`config.mk`:
```
export PLATFORM = ihp-sg13g2
export DESIGN_NAME = seq_capture_check_flat
export DESIGN_NICKNAME = d
export VERILOG_FILES = /design/src/rtl/seq_capture_check_if.sv /design/src/rtl/seq_capture_check.sv /design/src/flat_wrapper.sv
export SDC_FILE = /design/constraint.sdc
export NUM_CORES = 1
export LEC_CHECK = 0
export BUFFER_PORTS_ARGS = -buffer_cell sg13g2_buf_2
export CAP_MARGIN = 20
export CORE_MARGIN = 20
export CORE_UTILIZATION = 50
export CTS_CLUSTER_SIZE = 6
export DETAILED_ROUTE_END_ITERATION = 12
export HOLD_SLACK_MARGIN = 0.1
export PLACE_DENSITY_LB_ADDON = 0.2
export SYNTH_ARGS = -nofsm -noshare
export SYNTH_HDL_FRONTEND = slang
export SYNTH_SLANG_ARGS = --single-unit
export TNS_END_PERCENT = 20
```
`constraint.sdc`:
```
create_clock -name clk -period 2.7 [get_ports clk]
set_input_delay 0.27 -clock clk [delete_from_list [all_inputs] [get_ports clk]]
set_output_delay 0.27 -clock clk [all_outputs]
set_load 0.01 [all_outputs]
```
`src/rtl/seq_capture_check_if.sv`:
```
// rtl/seq_capture_check_if.sv - control/status bundle between game FSM, colour decoder and seq_capture_check
interface seq_capture_check_if #(
    parameter int COLOUR_W = 2,
    parameter int MAX_LEN  = 16,
    parameter int LEN_W    = $clog2(MAX_LEN + 1)
);
    logic                        clear;
    logic                        start;
    logic                        mode;
    logic [LEN_W-1:0]            seq_len;
    logic                        colour_valid;
    logic [COLOUR_W-1:0]         colour_val;
    logic                        busy;
    logic                        done;
    logic                        pass;
    logic                        fail;
    logic                        timed_out;
    logic [LEN_W-1:0]            index;
    logic [LEN_W-1:0]            fail_index;
    logic [MAX_LEN*COLOUR_W-1:0] seq_flat;

    modport master (
        output clear, start, mode, seq_len, colour_valid, colour_val,
        input  busy, done, pass, fail, timed_out, index, fail_index, seq_flat
    );

    modport slave (
        input  clear, start, mode, seq_len, colour_valid, colour_val,
        output busy, done, pass, fail, timed_out, index, fail_index, seq_flat
    );
endinterface

```
`src/rtl/seq_capture_check.sv`:
```
// rtl/seq_capture_check.sv - colour sequence recorder/verifier with inactivity timeout
module seq_capture_check #(
    parameter int COLOUR_W = 2,
    parameter int MAX_LEN  = 16,
    parameter int LEN_W    = $clog2(MAX_LEN + 1),
    parameter int TIMEOUT  = 1000
) (
    input  logic               clk,
    input  logic               rst_n,
    seq_capture_check_if.slave bus
);
    localparam int CNT_W = (TIMEOUT > 1) ? $clog2(TIMEOUT) : 1;
    localparam int SEQ_W = MAX_LEN * COLOUR_W;

    typedef enum logic [1:0] {S_IDLE, S_CAPTURE, S_VERIFY, S_DONE} state_t;

    state_t              state_q, state_d;
    logic [LEN_W-1:0]    len_q, len_d;
    logic [LEN_W-1:0]    index_q, index_d;
    logic [LEN_W-1:0]    fail_index_q, fail_index_d;
    logic                pass_q, pass_d;
    logic                fail_q, fail_d;
    logic                timed_out_q, timed_out_d;
    logic                busy_q, busy_d;
    logic                done_q, done_d;
    logic [SEQ_W-1:0]    seq_q, seq_d;
    logic [CNT_W-1:0]    cnt_q, cnt_d;

    logic [LEN_W-1:0]    idx_inc;
    logic [LEN_W-1:0]    len_clamp;
    logic [COLOUR_W-1:0] entry;
    logic                timeout_hit;

    always_comb begin
        state_d      = state_q;
        len_d        = len_q;
        index_d      = index_q;
        fail_index_d = fail_index_q;
        pass_d       = pass_q;
        fail_d       = fail_q;
        timed_out_d  = timed_out_q;
        seq_d        = seq_q;
        cnt_d        = cnt_q;

        idx_inc   = index_q + 1'b1;
        len_clamp = (bus.seq_len > LEN_W'(MAX_LEN)) ? LEN_W'(MAX_LEN) : bus.seq_len;
        entry     = '0;
        for (int i = 0; i < MAX_LEN; i++) begin
            if (LEN_W'(i) == index_q) entry = seq_q[i*COLOUR_W +: COLOUR_W];
        end
        // The idle count compares against TIMEOUT-1 because the cycle that hits it is itself idle.
        timeout_hit = (TIMEOUT > 0) && (cnt_q == CNT_W'(TIMEOUT - 1));

        if (bus.clear) begin
            state_d      = S_IDLE;
            seq_d        = '0;
            index_d      = '0;
            fail_index_d = '0;
            pass_d       = 1'b0;
            fail_d       = 1'b0;
            timed_out_d  = 1'b0;
            cnt_d        = '0;
        end else begin
            case (state_q)
                S_IDLE, S_DONE: begin
                    if (bus.start) begin
                        len_d        = len_clamp;
                        index_d      = '0;
                        fail_index_d = '0;
                        pass_d       = 1'b0;
                        fail_d       = 1'b0;
                        timed_out_d  = 1'b0;
                        cnt_d        = '0;
                        if (len_clamp == '0) begin
                            state_d = S_DONE;
                            pass_d  = bus.mode;
                        end else begin
                            state_d = bus.mode ? S_VERIFY : S_CAPTURE;
                        end
                    end
                end
                S_CAPTURE: begin
                    if (bus.colour_valid) begin
                        for (int i = 0; i < MAX_LEN; i++) begin
                            if (LEN_W'(i) == index_q) seq_d[i*COLOUR_W +: COLOUR_W] = bus.colour_val;
                        end
                        index_d = idx_inc;
                        cnt_d   = '0;
                        if (idx_inc == len_q) state_d = S_DONE;
                    end else if (timeout_hit) begin
                        state_d     = S_DONE;
                        timed_out_d = 1'b1;
                    end else if (TIMEOUT > 0) begin
                        cnt_d = cnt_q + 1'b1;
                    end
                end
                S_VERIFY: begin
                    if (bus.colour_valid) begin
                        if (bus.colour_val == entry) begin
                            index_d = idx_inc;
                            cnt_d   = '0;
                            if (idx_inc == len_q) begin
                                state_d = S_DONE;
                                pass_d  = 1'b1;
                            end
                        end else begin
                            state_d      = S_DONE;
                            fail_d       = 1'b1;
                            fail_index_d = index_q;
                        end
                    end else if (timeout_hit) begin
                        state_d     = S_DONE;
                        timed_out_d = 1'b1;
                        fail_d      = 1'b1;
                    end else if (TIMEOUT > 0) begin
                        cnt_d = cnt_q + 1'b1;
                    end
                end
                default: state_d = S_IDLE;
            endcase
        end

        busy_d = (state_d == S_CAPTURE) || (state_d == S_VERIFY);
        done_d = (state_d == S_DONE);
    end

    always_ff @(posedge clk or negedge rst_n) begin
        if (!rst_n) begin
            state_q      <= S_IDLE;
            len_q        <= '0;
            index_q      <= '0;
            fail_index_q <= '0;
            pass_q       <= 1'b0;
            fail_q       <= 1'b0;
            timed_out_q  <= 1'b0;
            busy_q       <= 1'b0;
            done_q       <= 1'b0;
            seq_q        <= '0;
            cnt_q        <= '0;
        end else begin
            state_q      <= state_d;
            len_q        <= len_d;
            index_q      <= index_d;
            fail_index_q <= fail_index_d;
            pass_q       <= pass_d;
            fail_q       <= fail_d;
            timed_out_q  <= timed_out_d;
            busy_q       <= busy_d;
            done_q       <= done_d;
            seq_q        <= seq_d;
            cnt_q        <= cnt_d;
        end
    end

    assign bus.busy       = busy_q;
    assign bus.done       = done_q;
    assign bus.pass       = pass_q;
    assign bus.fail       = fail_q;
    assign bus.timed_out  = timed_out_q;
    assign bus.index      = index_q;
    assign bus.fail_index = fail_index_q;
    assign bus.seq_flat   = seq_q;
endmodule

```
`src/flat_wrapper.sv`:
```
// flat-port wrapper written by rule: the top's interface ports become plain ports
module seq_capture_check_flat 
#(
    parameter int COLOUR_W = 2,
    parameter int MAX_LEN  = 16,
    parameter int LEN_W    = $clog2(MAX_LEN + 1),
    parameter int TIMEOUT  = 1000
)
  (clk, rst_n, bus_clear, bus_start, bus_mode, bus_seq_len, bus_colour_valid, bus_colour_val, bus_busy, bus_done, bus_pass, bus_fail, bus_timed_out, bus_index, bus_fail_index, bus_seq_flat);
  seq_capture_check_if #(.COLOUR_W(COLOUR_W), .MAX_LEN(MAX_LEN), .LEN_W(LEN_W)) bus_i ();
  input  logic clk;
  input  logic rst_n;
  input wire logic [$bits(bus_i.clear)-1:0] bus_clear;
  input wire logic [$bits(bus_i.start)-1:0] bus_start;
  input wire logic [$bits(bus_i.mode)-1:0] bus_mode;
  input wire logic [$bits(bus_i.seq_len)-1:0] bus_seq_len;
  input wire logic [$bits(bus_i.colour_valid)-1:0] bus_colour_valid;
  input wire logic [$bits(bus_i.colour_val)-1:0] bus_colour_val;
  output wire logic [$bits(bus_i.busy)-1:0] bus_busy;
  output wire logic [$bits(bus_i.done)-1:0] bus_done;
  output wire logic [$bits(bus_i.pass)-1:0] bus_pass;
  output wire logic [$bits(bus_i.fail)-1:0] bus_fail;
  output wire logic [$bits(bus_i.timed_out)-1:0] bus_timed_out;
  output wire logic [$bits(bus_i.index)-1:0] bus_index;
  output wire logic [$bits(bus_i.fail_index)-1:0] bus_fail_index;
  output wire logic [$bits(bus_i.seq_flat)-1:0] bus_seq_flat;
  assign bus_i.clear = bus_clear;
  assign bus_i.start = bus_start;
  assign bus_i.mode = bus_mode;
  assign bus_i.seq_len = bus_seq_len;
  assign bus_i.colour_valid = bus_colour_valid;
  assign bus_i.colour_val = bus_colour_val;
  assign bus_busy = bus_i.busy;
  assign bus_done = bus_i.done;
  assign bus_pass = bus_i.pass;
  assign bus_fail = bus_i.fail;
  assign bus_timed_out = bus_i.timed_out;
  assign bus_index = bus_i.index;
  assign bus_fail_index = bus_i.fail_index;
  assign bus_seq_flat = bus_i.seq_flat;
  seq_capture_check #(.COLOUR_W(COLOUR_W), .MAX_LEN(MAX_LEN), .LEN_W(LEN_W), .TIMEOUT(TIMEOUT)) u_core (.clk(clk), .rst_n(rst_n), .bus(bus_i));
endmodule
```
==> reports/qor.yml, run 1 <==
placement:
  dp_hpwl_um: 11100
  placed_cell_area_um2: 7350
  place.gp.congestion: 0.487
  io_buffers: 59
  pre_cts_slack_ns: 0.604
cells_and_area:
  drive_above_1_share_pct: 15.4
  nNetsFinal: 553
  final_area_um2: 7740
  area_growth_pct: 13.8
  antenna_cells: 0
timing:
  fin_setup_tns_ns: 0
  hold_viol_final: 0
  fin_ws_ns: 0.543
  drv_fanout: 1
  tightest_slew_ns: 0.594
  min_period_ns: 2.16
  clock_skew_ns: 0.00789
  max_clock_freq_mhz: 464
  min_period_over_period_pct: 79.9
  report.final.slew_viol_count: 0
  setup-violations-final: 0
  rsz0062_at_grt: "false"
  relSlewSlack_pct: 76.3
setup_path:
  worst_r2r_endpoint: "u_core.cnt_q[9]$_DFFE_PN0P_"
  r2r_start: "u_core.bus.index[0]$_DFFE_PN0P_"
  worstSetupPathType: "flop to flop"
  slowest_stage: "dfrbpq_1"
  crit_top_cell: "buf_1"
  reg2reg_depth: 11
  cp_max_fo: 8
  required_ns: 2.89
  start_kind: "flop"
  cp.arrival_ns: 2.35
  critPathLaunch: "u_core.bus.index[0]$_DFFE_PN0P_"
  cp-endpoint: "u_core.cnt_q[9]$_DFFE_PN0P_"
  worstPathCellList: "buf_1, buf_1, nor2b_1, nand3_1, o21ai_1, or4_1, xnor2_1, a21oi_2, nor3_2, buf_1, a22oi_1"
  rrSetupSlack_ns: 0.54
  max_stage_delay_ns: 0.25
  worst_setup_path_end_kind: "flop"
route:
  num_vias: 3488
  drc: 0
  postRouteAntennaNets: 0
  firstDrtPassIters: 5
  wl_per_cell_um: 26.3
  avgViaCountPerCell: 6.48
  wl_um: 14100
  drt_iter0_markers: 204
floorplanning:
  ios: 60
  die_x_um: 157
  die-area_um2: 24500
  start_util_pct: 51.6
  coreArea_um2: 13200
  row_count: 30
  taps: 0
  die_h_um: 157
clock_network:
  clock-root-buffer: "buf_4"
  hold_buffers: 0
  cts_max_level: 4
  cts.reportedPaths.clkPinSlew_ns: 0.03
  cts_sinks: 64
  cts_tree: "done"
  post_cts_resized: 0
  cts_buffer_depth: 2
  clk_latency_ns: 0.33
  cts_setup_buffers: 0
  cts_inserted_buffers: 17
global_route:
  grt_pass1_vias: 3461
  grt.total_usage_pct: 8.08
  gr-usage-metal3_pct: 12.2
  grt_pass1_wl_um: 22400
  grtUsagemetal2_pct: 21.2
  grt-ovfl-total: 0
  top_usage_layer: "Metal2"
  antenna_found_initial: 0
  grt_max_degree: 17
  metal4_usage_pct: 0
run_status:
  violations: "fanout limit"
  status: "finished with violations"
synth:
  ys_ff_latch: 64
  ys.flop_type: "dfrbpq_1"
  synth.cell_area_um2: 6800
  syn-instance-count: 449
  yosysUniqueCellTypes: 34
  ys_seq_area_share_pct: 46.1
  syn_nets: 462
  syn_area_per_cell_um2: 15.1
  yosysWarnings: 1
pwr:
  power_w: 0.00228
  irDropWorstVdd_uv: 2570
  p_per_area_nw_per_um2: 294
  p_leak_nw: 374
hold_path:
  hold_path_class: "input port to flop"
flow_run:
  cap_violations: 0
-- stage by stage --
| step | instances | hold WS (ns) | utilization [%] |
|---|---|---|---|
| after floorplan | 449 | 0.280 | - |
| final | 538 | 0.170 | 58.8 |
| after global placement | 521 | 0.275 | 55.8 |
| after detailed placement | 521 | 0.292 | 55.8 |
| after global routing | 538 | 0.149 | 58.8 |
| after CTS | 538 | 0.160 | 58.8 |
-- layer usage --
| metal | vias up | wire (um) |
|---|---|---|
| Metal1 | 1766 | - |
| Metal3 | 105 | 6090 |
| Metal4 | 6 | 575 |
| Metal2 | 1611 | 7400 |
| Metal5 | - | 76 |
-- how the worst min path moves through the flow --
stage                                           end  slack (ns)  cells after the start                                 start
4_1_cts                 u_core.len_q[4]$_DFFE_PN0P_        0.16                      2                        bus_seq_len[4]
3_3_place_gp            u_core.bus.pass$_DFFE_PN0P_        0.27                      2           u_core.bus.pass$_DFFE_PN0P_
3_5_place_dp   u_core.bus.fail_index[0]$_DFFE_PN0P_        0.29                      2  u_core.bus.fail_index[0]$_DFFE_PN0P_
2_1_floorplan           u_core.cnt_q[4]$_DFFE_PN0P_        0.28                      2           u_core.cnt_q[4]$_DFFE_PN0P_
6_report                u_core.len_q[4]$_DFFE_PN0P_        0.17                      2                        bus_seq_len[4]
5_1_grt         u_core.bus.seq_flat[15]$_DFFE_PN0P_        0.15                      1                                 rst_n
-- Yosys cell counts, drive strengths merged (3+ instances only) --
master	instances	area share, %
or4	3	0.64
nor4	5	0.96
nor2	26	2.8
xor2	3	0.64
or3	3	0.56
inv	27	2.2
nand3	12	1.6
dfrbpq	64	46
a22oi	6	0.96
nor3	19	2.6
a21oi	59	8.1
xnor2	5	1.1
mux4	4	2.2
buf	30	4.4
nor2b	12	1.6
a21o	6	1.1
nand3b	5	0.93
or2	4	0.53
and2	9	1.2
mux2	10	2.7
nand2	54	5.8
nand2b	28	3.7
o21ai	50	6.7
-- power breakdown --
group	switching, W	total, W	internal (W)
clock network	0.000260	0.000706	0.000445
registers	0.0000257	0.00137	0.00135
logic	0.000118	0.000198	0.0000805
total	0.000404	0.00228	0.00187
-- worst max-delay path: cells and delay by family (launching register included) --
family / cells / cell delay (ns)
AO/OA/AOI/OAI: 3 / 0.35
XOR/XNOR: 1 / 0.13
buffers and inverters: 3 / 0.61
flip-flops: 1 / 0.25
AND/OR/NAND/NOR: 4 / 0.67
-- state kept, by name (all words and copies together) (netlist names) --
| register | flops |
|---|---|
| u_core.bus.seq_flat | 32 |
| u_core.state_q | 2 |
| u_core.cnt_q | 10 |
| u_core.bus.timed_out | 1 |
| u_core.bus.busy | 1 |
| u_core.len_q | 5 |
| u_core.bus.done | 1 |
| u_core.bus.fail | 1 |
| u_core.bus.pass | 1 |
| u_core.bus.index | 5 |
| u_core.bus.fail_index | 5 |
-- cell usage in the layout, fill, tap and decap left out, drive strengths merged --
cell | synthesis | final
buf | 30 | 119
dfrbpq | 64 | 64
a21oi | 59 | 59
nand2 | 54 | 54
o21ai | 50 | 50
nand2b | 28 | 28
inv | 27 | 27
nor2 | 26 | 26
nor3 | 19 | 19
nand3 | 12 | 12
nor2b | 12 | 12
mux2 | 10 | 10
and2 | 9 | 9
a21o | 6 | 6
a22oi | 6 | 6
xnor2 | 5 | 5
nand3b | 5 | 5
nor4 | 5 | 5
or2 | 4 | 4
mux4 | 4 | 4
or3 | 3 | 3
or4 | 3 | 3
xor2 | 3 | 3
nand4 | 2 | 2
and3 | 2 | 2
and4 | 1 | 1
-- layout make-up --
| class | instances | area (um^2) |
|---|---|---|
| Timing Repair Buffer | 102 | 849 |
| Inverter | 27 | 147 |
| Fill cell | 732 | 5430 |
| Sequential cell | 64 | 3140 |
| Clock buffer | 17 | 392 |
| Multi-Input combinational cell | 328 | 3220 |
-- logic make-up (layout without fill, tap and decap cells) --
| family | count (synthesis) | count (layout) | share of synthesized area (%) |
|---|---|---|---|
| multiplexers | 14 | 14 | 4.91 |
| AO/OA/AOI/OAI | 121 | 121 | 16.9 |
| XOR/XNOR | 8 | 8 | 1.71 |
| AND/OR/NAND/NOR | 185 | 185 | 23.8 |
| buffers and inverters | 57 | 146 | 6.59 |
| flip-flops | 64 | 64 | 46.1 |
Power figures use the tool's default switching activity.
==> run 2, diff against run 1 <==
Clock period 2.7 ns to 2.1 ns, I/O delays scaled along.
==> run 2 against run 1 <==
Net effect:
- the flow still finishes with violations (fanout limit)
- critical path depth unchanged
- final area up 0.52%
- non-clock buffer count up 5
- worst setup slack worse by 0.35 ns
- critical endpoint is now u_core.cnt_q[4]$_DFFE_PN0P_
==> reports/qor.yml, run 2 (synthesis gave the netlist of run 1 again) <==
clock_network:
  cts_tree: "done"
  cts_buffer_depth: 2
  cts_setup_buffers: 0
  cts_max_level: 4
  cts_sinks: 64
  clk_latency_ns: 0.33
  post_cts_resized: 0
  cts.reportedPaths.clkPinSlew_ns: 0.03
  cts_inserted_buffers: 17
  hold_buffers: 0
  clock-root-buffer: "buf_4"
setup_path:
  required_ns: 2.31
  start_kind: "flop"
  worst_setup_path_end_kind: "flop"
  cp_max_fo: 8
  cp.arrival_ns: 2.12
  worstSetupPathType: "flop to flop"
cells_and_area:
  drive_above_1_share_pct: 15.7
  final_cell_mix: "dfrbpq_1 (64), buf_2 (62), a21oi_1 (56)"
  area_growth_pct: 14.4
  antenna_cells: 0
  final_common_cell: "dfrbpq_1"
  largest_reg_flops: 32
  nNetsFinal: 558
timing:
  fin_ws_ns: 0.188
  hold_viol_final: 0
  report.final.slew_viol_count: 0
  holdWs_ns: 0.116
  max_clock_freq_mhz: 523
  rsz0062_at_grt: "false"
  min_period_over_period_pct: 91.0
  fin_setup_tns_ns: 0
  tightest_slew_ns: 0.423
  clock_skew_ns: 0.00733
  setup-violations-final: 0
  relSlewSlack_pct: 83.1
  min_period_ns: 1.91
  drv_fanout: 1
route:
  avgViaCountPerCell: 6.29
  firstDrtPassIters: 4
  wl_per_cell_um: 25.9
  drc: 0
  num_vias: 3416
  postRouteAntennaNets: 0
  drt_iter0_markers: 176
  wl_um: 14000
floorplanning:
  taps: 0
  die-area_um2: 24500
  die_x_um: 157
  die_h_um: 157
  start_util_pct: 51.6
  row_count: 30
  coreArea_um2: 13200
  ios: 60
placement:
  dp_hpwl_um: 11000
  pre_cts_slack_ns: 0.235
  io_buffers: 59
  place.gp.congestion: 0.487
global_route:
  antenna_found_initial: 0
  grt_pass1_vias: 3444
  grt-ovfl-total: 0
  grt_pass1_wl_um: 22200
  grt_max_degree: 17
  grt.total_usage_pct: 8.06
pwr:
  p_per_area_nw_per_um2: 376
  power_w: 0.00292
  irDropWorstVdd_uv: 6600
  p_leak_nw: 373
run_status:
  violations: "fanout limit"
  status: "finished with violations"
hold_path:
  hold_path_class: "input port to async pin"
flow_run:
  cap_violations: 0
## run 2: cell count changes in the layout (fill, tap and decap cells not counted), sizes merged
cell / delta
buf: +5
## run 2: area by class of cell
cell class	count	area (um^2)
multi-input combinational	328	3220
fill	728	5390
inverter	27	147
clock buffer	17	392
sequential	64	3140
timing repair buffer	107	889
## run 2: layer usage
metal,up-vias,GRT usage [%],wire [um],share of wire [%]
Metal5,-,0,0,0
Metal4,0,0,222,1.6
Metal3,58,12.6,6190,44
Metal2,1582,20.5,7630,54
Metal1,1776,-,-,-
## run 2: critical path, stage by stage, from the launching register on
cell and delay (ns):
dfrbpq_1 0.25, buf_2 0.15, buf_1 0.16, nor2b_1 0.17
nand3_1 0.13, o21ai_1 0.12, or4_1 0.14, xnor2_1 0.13
a21oi_2 0.10, nor3_2 0.19, buf_1 0.18, a21oi_1 0.08
## run 2: stage by stage
stage	area (um^2)	instances	utilization, %
detailed placement	7390	526	56.1
CTS	7780	543	59.1
global placement	7390	526	56.1
finish	7780	543	59.1
floorplan	6800	449	-
global route	7780	543	59.1
## run 2: worst paths after layout
kind / cells past startpoint / start / to / slack [ns]
hold / removal: 1 / rst_n / u_core.bus.seq_flat[4]$_DFFE_PN0P_ / 0.12
max in group asynchronous: 3 / rst_n / u_core.bus.seq_flat[7]$_DFFE_PN0P_ / 1.45
setup reg to reg: 11 / u_core.bus.index[0]$_DFFE_PN0P_ / u_core.cnt_q[4]$_DFFE_PN0P_ / 0.19
min in group clk: 3 / bus_colour_val[1] / u_core.bus.seq_flat[7]$_DFFE_PN0P_ / 0.12
setup / recovery: 11 / u_core.bus.index[0]$_DFFE_PN0P_ / u_core.cnt_q[4]$_DFFE_PN0P_ / 0.19
hold reg to reg: 2 / u_core.bus.fail_index[3]$_DFFE_PN0P_ / u_core.bus.fail_index[3]$_DFFE_PN0P_ / 0.30
## run 2: power by group
part           internal (W)  switching [W]
sequential          0.00173      0.0000325
combinational      0.000105       0.000154
clock              0.000573       0.000326
total               0.00241       0.000512
==> run 3, diff against run 2 <==
Settings changed: BUFFER_PORTS_ARGS -buffer_cell sg13g2_buf_2 to -buffer_cell sg13g2_buf_1, GPL_ROUTABILITY_DRIVEN set to 0.
==> run 3 against run 2 <==
Net effect:
- the flow still finishes with violations (fanout limit)
- first-iteration DRC count down 8.5%
- clock skew down 0.0023 ns
- cell count down 0.18%
- global-route usage down 0.12 points
- clock power up 1%
- sequential power about the same
- combinational power down 3%
- sequential cell count unchanged
- worst setup slack better by 0.045 ns
- register-to-register slack better by 0.04 ns
- final area down 1.4%
- worst hold slack better by 0.027 ns
==> reports/qor.yml, run 3 (synthesis gave the netlist of run 1 again) <==
run_status:
  status: "finished with violations"
  violations: "fanout limit"
placement:
  dp_hpwl_um: 10800
  io_buffers: 59
  pre_cts_slack_ns: 0.269
  placed_cell_area_um2: 7280
setup_path:
  critPathLaunch: "u_core.bus.index[0]$_DFFE_PN0P_"
  max_stage_delay_ns: 0.26
  required_ns: 2.31
  crit_family: "simple AND/OR/NAND/NOR gates"
  start_kind: "flop"
  cp.arrival_ns: 2.08
  rrSetupSlack_ns: 0.23
  worstSetupPathType: "flop to flop"
  slowest_stage: "dfrbpq_1"
  worst-path-buf-inv: 2
  reg2reg_depth: 10
  worst_setup_path_end_kind: "flop"
  cp_max_fo: 7
  worstPathCellList: "buf_1, buf_1, nand2_1, or3_1, a21oi_1, o21ai_1, a21oi_1, o21ai_1, or4_1, nand3_1"
  r2r_start: "u_core.bus.index[0]$_DFFE_PN0P_"
  worst_r2r_endpoint: "u_core.bus.busy$_DFF_PN0_"
  cp_num_cells: 10
  cp-endpoint: "u_core.bus.busy$_DFF_PN0_"
route:
  firstDrtPassIters: 4
  num_vias: 3471
  wl_per_cell_um: 25.6
  wl_um: 13900
  drc: 0
  metal4_length_um: 318
  avgViaCountPerCell: 6.40
  metal3_wirelength_um: 6020
  postRouteAntennaNets: 0
  drt_iter0_markers: 161
  drt-metal2-wl_um: 7530
cells_and_area:
  final_cell_mix: "buf_1 (103), dfrbpq_1 (64), a21oi_1 (56)"
  nNetsFinal: 557
  antenna_cells: 0
  drive_above_1_share_pct: 4.80
  area_growth_pct: 12.8
  final_area_um2: 7670
  final_common_cell: "buf_1"
  fill_cells: 725
  largest_reg_flops: 32
clock_network:
  hold_buffers: 0
  cts_setup_buffers: 0
  cts_buffer_depth: 2
  cts_inserted_buffers: 17
  cts_max_level: 4
  cts.reportedPaths.clkPinSlew_ns: 0.03
  clock-root-buffer: "buf_4"
  cts_sinks: 64
  post_cts_resized: 0
  cts_tree: "done"
  clk_latency_ns: 0.34
timing:
  relSlewSlack_pct: 74.2
  tightest_slew_ns: 0.647
  rsz0062_at_grt: "false"
  setup-violations-final: 0
  min_period_over_period_pct: 88.9
  min_period_ns: 1.87
  clock_skew_ns: 0.00505
  report.final.slew_viol_count: 0
  max_clock_freq_mhz: 536
  drv_fanout: 1
  fin_ws_ns: 0.233
  fin_setup_tns_ns: 0
  holdWs_ns: 0.144
  hold_viol_final: 0
floorplanning:
  taps: 0
  die_h_um: 157
  row_count: 30
  coreArea_um2: 13200
  die_x_um: 157
  ios: 60
  die-area_um2: 24500
  start_util_pct: 51.6
flow_run:
  cap_violations: 0
global_route:
  grt_max_degree: 17
  grt_pass1_vias: 3482
  antenna_found_initial: 0
  grt_pass1_wl_um: 22000
  grt.total_usage_pct: 7.94
  grt-ovfl-total: 0
pwr:
  p_per_area_nw_per_um2: 381
  p_leak_nw: 377
  irDropWorstVdd_uv: 5210
  power_w: 0.00292
hold_path:
  hold_path_class: "input port to flop"
==> run 3: layout make-up <==
cell class                 count  area (um^2)  share of cell area [%]
multi-input combinational    328         3220                    41.9
sequential                    64         3140                    40.9
timing repair buffer         106          780                    10.2
clock buffer                  17          392                    5.11
inverter                      27          147                    1.92
==> run 3: tightest hold or removal path, cell delays in order <==
cell and delay [ns]:
buf_1 0.12, nand2_1 0.06, a21oi_1 0.05
==> run 3: power breakdown <==
group	internal [W]	total [W]	switching, W
clock	0.000573	0.000908	0.000335
combinational	0.0000997	0.000252	0.000152
sequential	0.00173	0.00176	0.0000312
==> run 3: layer usage <==
layer / GRT usage [%] / part of all wire (%)
Metal2: 20.4 / 54
Metal3: 12.3 / 43
Metal4: 0 / 2.3
Metal5: 0 / 0
==> run 3: per-stage QoR <==
step / utilization [%] / std cells
6_report: 58.3 / 542
2_1_floorplan: - / 449
3_3_place_gp: 55.3 / 525
4_1_cts: 58.3 / 542
3_5_place_dp: 55.3 / 525
5_1_grt: 58.3 / 542
==> run 3: how the worst min path moves through the flow <==
stage / to / from / depth (start not counted)
6_report: u_core.bus.seq_flat[18]$_DFFE_PN0P_ / bus_colour_val[0] / 3
5_1_grt: u_core.len_q[4]$_DFFE_PN0P_ / bus_seq_len[4] / 2
3_5_place_dp: u_core.bus.pass$_DFFE_PN0P_ / u_core.bus.pass$_DFFE_PN0P_ / 2
2_1_floorplan: u_core.cnt_q[4]$_DFFE_PN0P_ / u_core.cnt_q[4]$_DFFE_PN0P_ / 2
3_3_place_gp: u_core.bus.pass$_DFFE_PN0P_ / u_core.bus.pass$_DFFE_PN0P_ / 2
4_1_cts: u_core.bus.seq_flat[18]$_DFFE_PN0P_ / bus_colour_val[0] / 3
